`src/rtl/pe_pkg.sv`:
```
// Shared types and helpers for the SIMD dot-product processing element.
package pe_pkg;

  typedef enum logic [1:0] {
    SIMD_1X = 2'b00,
    SIMD_2X = 2'b01,
    SIMD_4X = 2'b10
  } simd_mode_e;

  typedef enum logic {
    IDLE  = 1'b0,
    ACCUM = 1'b1
  } acc_state_e;

  // The reserved code 2'b11 falls through to a single full-width lane.
  function automatic int unsigned lanes_of(simd_mode_e mode);
    case (mode)
      SIMD_2X: return 2;
      SIMD_4X: return 4;
      default: return 1;
    endcase
  endfunction

endpackage

```
`src/rtl/simd_lane_mult.sv`:
```
// Combinational lane split, signed lane multipliers and lane-sum adder tree.
module simd_lane_mult
  import pe_pkg::*;
#(
  parameter int unsigned WIDTH     = 16,
  parameter int unsigned ACC_WIDTH = 40
) (
  input  logic [1:0]           simd_mode,
  input  logic [WIDTH-1:0]     a,
  input  logic [WIDTH-1:0]     b,
  output logic [ACC_WIDTH-1:0] psum
);

  localparam int unsigned L2 = WIDTH / 2;
  localparam int unsigned L4 = WIDTH / 4;

  logic signed [2*WIDTH-1:0]   prod1;
  logic signed [WIDTH-1:0]     prod2 [2];
  logic signed [L2-1:0]        prod4 [4];
  logic signed [ACC_WIDTH-1:0] sum1, sum2, sum4;
  logic signed [ACC_WIDTH-1:0] ext4 [4];

  // Operands are sign-extended to the product width before multiplying.
  always_comb begin
    prod1 = (2*WIDTH)'($signed(a)) * (2*WIDTH)'($signed(b));
    sum1  = ACC_WIDTH'(prod1);

    sum2 = '0;
    for (int i = 0; i < 2; i++) begin
      prod2[i] = WIDTH'($signed(a[i*L2 +: L2])) * WIDTH'($signed(b[i*L2 +: L2]));
      sum2     = sum2 + ACC_WIDTH'(prod2[i]);
    end

    for (int i = 0; i < 4; i++) begin
      prod4[i] = L2'($signed(a[i*L4 +: L4])) * L2'($signed(b[i*L4 +: L4]));
      ext4[i]  = ACC_WIDTH'(prod4[i]);
    end
    sum4 = (ext4[0] + ext4[1]) + (ext4[2] + ext4[3]);
  end

  always_comb begin
    case (lanes_of(simd_mode_e'(simd_mode)))
      2:       psum = sum2;
      4:       psum = sum4;
      default: psum = sum1;
    endcase
  end

endmodule

```
`src/rtl/simd_dot_pe.sv`:
```
// Systolic PE: SIMD signed MAC with pass-through operands and a valid/ready dot-product result.
// Define PE_ACC_SAT_EN for saturating accumulation with a sticky res_sat flag.
module simd_dot_pe
  import pe_pkg::*;
#(
  parameter int unsigned WIDTH     = 16,
  parameter int unsigned ACC_WIDTH = 40
) (
  input  logic                 clk,
  input  logic                 reset,
  input  logic [1:0]           simd_mode,
  input  logic                 in_valid,
  output logic                 in_ready,
  input  logic [WIDTH-1:0]     in_a,
  input  logic [WIDTH-1:0]     in_b,
  input  logic                 in_last,
  output logic                 out_valid,
  output logic [WIDTH-1:0]     out_a,
  output logic [WIDTH-1:0]     out_b,
  output logic                 out_last,
  output logic                 res_valid,
  input  logic                 res_ready,
  output logic [ACC_WIDTH-1:0] res_data,
  output logic                 res_sat,
  output logic                 busy
);

  logic [ACC_WIDTH-1:0] psum;

  simd_lane_mult #(
    .WIDTH     (WIDTH),
    .ACC_WIDTH (ACC_WIDTH)
  ) u_mult (
    .simd_mode (simd_mode),
    .a         (in_a),
    .b         (in_b),
    .psum      (psum)
  );

  logic                 s1_valid_q, s1_last_q;
  logic [ACC_WIDTH-1:0] s1_psum_q;
  logic                 out_valid_q, out_last_q;
  logic [WIDTH-1:0]     out_a_q, out_b_q;
  logic [ACC_WIDTH-1:0] acc_q, acc_d;
  acc_state_e           acc_state_q, acc_state_d;
  logic                 res_valid_q, res_valid_d;
  logic [ACC_WIDTH-1:0] res_data_q, res_data_d;
  logic [ACC_WIDTH-1:0] acc_sum, acc_step;
  logic                 stall, accept, advance;

  // A finished sum cannot leave stage 1 while the result slot is occupied and not being taken.
  assign stall   = s1_valid_q & s1_last_q & res_valid_q & ~res_ready;
  assign accept  = in_valid & ~stall;
  assign advance = s1_valid_q & ~stall;
  assign acc_sum = acc_q + s1_psum_q;

`ifdef PE_ACC_SAT_EN
  localparam int unsigned        Msb    = ACC_WIDTH - 1;
  localparam logic [ACC_WIDTH-1:0] SatMax = {1'b0, {(ACC_WIDTH-1){1'b1}}};
  localparam logic [ACC_WIDTH-1:0] SatMin = {1'b1, {(ACC_WIDTH-1){1'b0}}};

  logic ovf, sat_flag_q, res_sat_q;

  // Signed overflow: operands agree in sign but the sum does not.
  always_comb begin
    ovf      = (acc_q[Msb] == s1_psum_q[Msb]) && (acc_sum[Msb] != acc_q[Msb]);
    acc_step = acc_sum;
    if (ovf) acc_step = acc_q[Msb] ? SatMin : SatMax;
  end

  always_ff @(posedge clk) begin
    if (reset) begin
      sat_flag_q <= 1'b0;
      res_sat_q  <= 1'b0;
    end else if (advance) begin
      if (s1_last_q) begin
        res_sat_q  <= sat_flag_q | ovf;
        sat_flag_q <= 1'b0;
      end else begin
        sat_flag_q <= sat_flag_q | ovf;
      end
    end
  end

  assign res_sat = res_sat_q;
`else
  assign acc_step = acc_sum;
  assign res_sat  = 1'b0;
`endif

  always_comb begin
    acc_state_d = acc_state_q;
    acc_d       = acc_q;
    res_valid_d = res_valid_q;
    res_data_d  = res_data_q;
    if (res_valid_q && res_ready) res_valid_d = 1'b0;
    // A new result overrides a same-cycle dequeue, so the slot never bubbles.
    if (advance) begin
      if (s1_last_q) begin
        res_valid_d = 1'b1;
        res_data_d  = acc_step;
        acc_d       = '0;
        acc_state_d = IDLE;
      end else begin
        acc_d       = acc_step;
        acc_state_d = ACCUM;
      end
    end
  end

  always_ff @(posedge clk) begin
    if (reset) begin
      s1_valid_q  <= 1'b0;
      s1_last_q   <= 1'b0;
      s1_psum_q   <= '0;
      out_valid_q <= 1'b0;
      out_last_q  <= 1'b0;
      out_a_q     <= '0;
      out_b_q     <= '0;
      acc_q       <= '0;
      acc_state_q <= IDLE;
      res_valid_q <= 1'b0;
      res_data_q  <= '0;
    end else begin
      out_valid_q <= accept;
      if (accept) begin
        out_a_q    <= in_a;
        out_b_q    <= in_b;
        out_last_q <= in_last;
      end
      if (!stall) begin
        s1_valid_q <= accept;
        if (accept) begin
          s1_psum_q <= psum;
          s1_last_q <= in_last;
        end
      end
      acc_q       <= acc_d;
      acc_state_q <= acc_state_d;
      res_valid_q <= res_valid_d;
      res_data_q  <= res_data_d;
    end
  end

  assign in_ready  = ~stall;
  assign out_valid = out_valid_q;
  assign out_a     = out_a_q;
  assign out_b     = out_b_q;
  assign out_last  = out_last_q;
  assign res_valid = res_valid_q;
  assign res_data  = res_data_q;
  assign busy      = s1_valid_q | (acc_state_q == ACCUM) | res_valid_q;

endmodule

```
`config.mk`:
```
export PLATFORM = ihp-sg13g2
export DESIGN_NAME = simd_dot_pe
export DESIGN_NICKNAME = d
export VERILOG_FILES = /design/src/rtl/pe_pkg.sv /design/src/rtl/simd_lane_mult.sv /design/src/rtl/simd_dot_pe.sv
export SDC_FILE = /design/constraint.sdc
export NUM_CORES = 2
export LEC_CHECK = 0
export BUFFER_PORTS_ARGS = -buffer_cell sg13g2_buf_4
export CAP_MARGIN = 30
export CORE_MARGIN = 20
export CORE_UTILIZATION = 40
export DETAILED_ROUTE_END_ITERATION = 8
export GPL_ROUTABILITY_DRIVEN = 0
export SLEW_MARGIN = 40
export SYNTH_ARGS = -nofsm -noshare
export SYNTH_HDL_FRONTEND = slang
export SYNTH_SLANG_ARGS = --single-unit
```
`constraint.sdc`:
```
create_clock -name clk -period 7.2 [get_ports clk]
set_clock_uncertainty 0.15 [all_clocks]
set_input_delay 1.44 -clock clk [delete_from_list [all_inputs] [get_ports clk]]
set_output_delay 1.44 -clock clk [all_outputs]
set_load 0.01 [all_outputs]
```
### Yosys cells after proc, flatten, opt, wreduce, memory -nomap -nowiden

Cells that the tools add are included.

| storage, ports and cells | value |
|---|---|
| flip-flop bits (word level) | 158 |
| word-level logic and storage cells | 46 |

| cells by class | value |
|---|---|
| add/sub/neg operators | 5 |
| multiply operators | 7 |
| equality and inequality tests | 4 |
| multiplexer cells | 7 |
| bitwise gates (word level) | 9 |
| reduce and logical (&&, ||, !) cells | 3 |

Operators with widths:

| kind | number |
|---|---|
| $add 40x40->40 | 2 |
| $pmux 40 s2 | 1 |
| $mux 40 | 1 |
| $mul 16x16->32 | 1 |
| $mul 4x4->8 | 4 |
| $mul 8x8->16 | 2 |
| $add 8x8->9 | 2 |
| $add 16x16->17 | 1 |
| $pmux 3 s2 | 1 |
| $and 1x1->1 | 5 |
| $mux 1 | 4 |
| $reduce_and 2->1 | 2 |
| $eq 3x2->1 const B | 1 |
| $eq 3x3->1 const B | 1 |
| $eq 2x1->1 const B | 1 |
| $eq 2x2->1 const B | 1 |
| $not 1->1 | 2 |
| $or 1x1->1 | 2 |
| $logic_and 1x1->1 | 1 |

### Longest topological paths before layout

| depth | value |
|---|---|
| depth after elaboration | 6 |
| depth in mapped cells | 39 |
| gate-level depth less buffers | 26 |

### Hierarchy

Synthesis repeated with hierarchy kept, for this count alone.

| second synthesis, totals | value |
|---|---|
| cell total of the unflattened synthesis | 5111 |
| area, all modules | 56728.1 µm² |

By module, submodules not included:

| module | times used | cells an instance | area each (µm²) | seq. area each (µm²) |
|---|---|---|---|---|
| simd_lane_mult | 1 | 3850 | 38924.9 | 0.0 |
| simd_dot_pe | 1 | 1261 | 17803.3 | 7691.2 |

### Worst setup path before layout

No wires, ideal clock.

| timing path | value |
|---|---|
| path kind | input port to flip-flop |
| start point | input port in_b[2] |
| end point | register s1_psum_q[38] |
| library setup time | 0.138 ns |
| arrival | 5.223 ns |
| data required time | 6.912 ns |
| setup slack | 1.689 ns |
| stages on the path | 35 |
| buffers on the path | 9 |
| path through | buf_4 -> xor2_1 -> buf_2 -> mux2_1 -> buf_1 -> and2_1 -> o21ai_1 -> and2_1 -> buf_2 -> a21o_1 -> buf_2 -> a22oi_1 -> buf_2 -> nor3_1 -> nor2_1 -> buf_2 -> a221oi_1 -> nand4_1 -> xor2_1 -> xnor2_1 -> a22oi_1 -> o21ai_1 -> nand3b_1 -> a221oi_1 -> buf_4 -> o21ai_1 -> a21o_1 -> a221oi_1 -> buf_4 -> nand2_1 -> a21oi_2 -> o21ai_1 -> a21oi_1 -> o21ai_1 -> a221oi_1 |

| on the way | value |
|---|---|
| cells in the longest elaborated chain, start to end | 4 |

RTL lines:

| what | line | source |
|---|---|---|
| start, declared | simd_dot_pe.sv:15 | `input logic [WIDTH-1:0] in_b,` |
| $mul 4x4->8 | simd_lane_mult.sv:35 | `prod4[i] = L2'($signed(a[i*L4 +: L4])) * L2'($signed(b[i*L4 +: L4]));` |
| $add 8x8->9 | simd_lane_mult.sv:38 | `sum4 = (ext4[0] + ext4[1]) + (ext4[2] + ext4[3]);` |
| $add 40x40->40 | simd_lane_mult.sv:38 |  |
| $pmux 40 s2 (*) | simd_lane_mult.sv:42 | `case (lanes_of(simd_mode_e'(simd_mode)))` |
| end signal, assigned | simd_dot_pe.sv:134 | `s1_psum_q <= psum;` |
| end, declared | simd_dot_pe.sv:41 | `logic [ACC_WIDTH-1:0] s1_psum_q;` |

Every way passes the cells marked *; elsewhere a longest branch is shown, timed or not.
A chain may end at the register's enable or synchronous reset.

### Worst setup path after layout

| timing path | value |
|---|---|
| start point | input port in_b[12] |
| end point | register s1_psum_q[26] |

The elaborated chain is that of the path after synthesis.

==> flow_summary.ini <==
[sta]
setup_ws_ps = 661
setup_viol = 0
fin_crit_sh_pct = 90.8
worstMarginPinSlew_ps = 820
period_minus_slack_ps = 6540
finalMaxSlewViolations = 0
relSlewSlack_pct = 67.3
final-hold-violation-count = 0
rsz0062_at_grt = no
fin_setup_tns_ps = 0
fmax_ghz = 0.153
drv_fanout = 1

[synth]
synthCells = 5066
synth_cell_types = 39
yosys_warnings = 1
synth_seq_cells = 149
seq_area_frac_synth_pct = 12.9
avgSynthCellArea_sq_um = 11.2
syn_area_sq_um = 56500

[worst_setup_path]
ff2ff_path_depth = 27
regToRegEndpoint = res_data[36]
rrSetupSlack_ps = 2540
cp_data_arrival_time_ps = 6540
cpMaxStageDelayCell = o21ai_1
cp_max_fo = 8
start_kind = primary input
worst_setup_path_end_kind = flop
criticalPathCategory = in -> reg
crit_top_cell = xnor2_1
cpPeakStageDelay_ps = 320
reg2reg_from = acc_q[1]
critPathRequiredTime_ps = 7200

[placement]
dp.cells = 5091
post-dp-hpwl_microns = 120000
portBuffers = 115
pre_cts_ws_ps = 451

[cells_and_area]
area_delta_synth_final_pct = 3.10
final_common_cell = nand2_1
drive_gt1_share_pct = 3.73
fin_nets = 5181
finalNonFillerCells = 5151
antenna_cells = 0
mostFrequentLayoutCells = nand2_1 (752), xnor2_1 (657), o21ai_1 (534)

[die]
rows = 98
core_sq_um = 139000
io_pins = 117
start_util_pct = 40.7
die-area_sq_um = 173000
die_y_microns = 416
nWellTaps = 0
die_w_microns = 416

[drt]
vias = 33450
viasPerCell = 6.49
firstDrtPassIters = 5
routed-wl-metal3_microns = 67400
routed-wl-metal4_microns = 8650
wirelength_microns = 141000
drc_errors = 0
ant_nets = 0
wl_metal2_microns = 64600
dr.first_iter.drc_count = 2223
avgRoutedWirePerCell_microns = 27.4

[clock_network]
clkSlewWorstSetupHoldPaths_ps = 20
numCtsBuffers = 49
cts_buffer_depth = 3
postCtsHoldBufs = 0
cts_setup_buffers = 0
htreeDepth = 5
cts_tree = built
clock_tree.root_cell = buf_16
insertion_delay_ps = 300
cts_sinks = 149
cts_resized = 0

[global_route]
first_global_vias = 31382
grt-ovfl-total = 0
grt_use_total_pct = 10.2
grt_pass1_wl_microns = 212000
grt_max_degree = 17
antenna_found_initial = 0

[worst_hold_path]
whs_path_depth = 2
min_path_type = reg -> reg
min_from = res_data[28]
min_to = res_data[28]

[power_and_ir_drop]
vdd_ir_drop_max_mv = 10.3
p_leak_nw = 5270
power_density_nw_per_um2 = 171

[flow_run]
cap_violations = 0

[run_status]
violations = max-fanout violations
status = finished with violations
==> report_power, final <==
part / internal [mW] / switching, mW
clock: 0.989 / 0.355
sequential: 1.27 / 0.0678
combinational: 2.81 / 4.49
total: 5.06 / 4.92
==> critical path, delay by kind of cell <==
| family | cells | cell delay, ps |
|---|---|---|
| AND/OR/NAND/NOR | 4 | 510 |
| XOR/XNOR | 9 | 1650 |
| buffers and inverters | 6 | 1130 |
| AO/OA/AOI/OAI | 13 | 1800 |
==> final cells by class <==
class | instances | area, sq um
multi-input combinational | 4173 | 42500
timing repair buffer | 462 | 4210
fill | 9091 | 80800
inverter | 157 | 864
sequential | 149 | 7300
clock buffer | 49 | 2220
tie | 150 | 1090
clock inverter | 11 | 59.9
==> stage by stage <==
stage / hold WS (ps) / util, % / cell area [sq um] / power [mW]
floorplan: 136 / - / 57600 / 7.15
global placement: 137 / 40.3 / 56000 / 8.50
detailed placement: 140 / 40.3 / 56000 / 8.65
CTS: 147 / 41.9 / 58300 / 10.0
global route: 158 / 41.9 / 58300 / 10.9
finish: 143 / 41.9 / 58300 / 9.99
==> sequential cells by signal (all words and copies together) (netlist names) <==
signal / count
s1_valid_q: 1
s1_last_q: 1
acc_state_q: 1
res_data: 40
out_valid: 1
out_a: 16
acc_q: 40
res_valid: 1
out_b: 16
s1_psum_q: 32
==> kinds of logic after synthesis <==
kind of cell | share of synthesized area, %
AND/OR/NAND/NOR | 28.9
AO/OA/AOI/OAI | 23.3
XOR/XNOR | 22.4
buffers and inverters | 11.8
flip-flops | 12.9
multiplexers | 0.674
other | 0.0257
==> per-layer routing <==
layer | track usage [%] | share of wire (%)
Metal2 | 23.1 | 46
Metal5 | 0 | 0.23
Metal4 | 0.409 | 6.1
Metal3 | 17.8 | 48
==> synthesized netlist by cell type <==
| library cell | number | area (sq um) |
|---|---|---|
| a22oi_1 | 145 | 1570 |
| a21oi_1 | 416 | 3770 |
| nand3b_1 | 23 | 292 |
| buf_16 | 5 | 227 |
| dfrbpq_1 | 149 | 7300 |
| dlygate4sd2_1 | 1 | 14.5 |
| nand3_1 | 91 | 826 |
| inv_2 | 5 | 36.3 |
| nand2_2 | 1 | 10.9 |
| tiehi | 1 | 7.26 |
| or2_1 | 87 | 789 |
| nor3_2 | 1 | 16.3 |
| buf_4 | 56 | 813 |
| buf_1 | 376 | 2730 |
| nor2b_1 | 78 | 708 |
| o21ai_1 | 534 | 4840 |
| a221oi_1 | 75 | 1090 |
| and3_1 | 28 | 356 |
| nor4_1 | 24 | 261 |
| and4_1 | 10 | 145 |
| or3_1 | 21 | 267 |
| a21oi_2 | 3 | 43.5 |
| buf_2 | 99 | 898 |
| nor2_1 | 405 | 2940 |
| or4_1 | 4 | 58.1 |
| a21o_1 | 144 | 1830 |
| nand4_1 | 94 | 1020 |
| inv_1 | 152 | 827 |
| buf_8 | 48 | 1130 |
| nor4_2 | 6 | 131 |
| and2_1 | 123 | 1120 |
| nand2b_1 | 134 | 1220 |
| xnor2_1 | 657 | 9540 |
| nand2_1 | 752 | 5460 |
| nor2_2 | 1 | 10.9 |
| nor3_1 | 79 | 717 |
| tielo | 1 | 7.26 |
| mux2_1 | 21 | 381 |
| xor2_1 | 216 | 3140 |
==> worst max-delay path by stage <==
| stage | startpoint | to | slack (ps) | cells past startpoint |
|---|---|---|---|---|
| 4_1_cts | in_b[12] | s1_psum_q[26] | 780 | 32 |
| 3_5_place_dp | in_b[12] | s1_psum_q[26] | 450 | 32 |
| 3_3_place_gp | in_b[4] | s1_psum_q[38] | 580 | 28 |
| 6_report | in_b[12] | s1_psum_q[26] | 660 | 32 |
| 5_1_grt | in_b[12] | s1_psum_q[38] | 200 | 31 |
| 2_1_floorplan | in_b[2] | s1_psum_q[38] | 1690 | 35 |
Note: power is estimated with default switching activity, not from simulation.
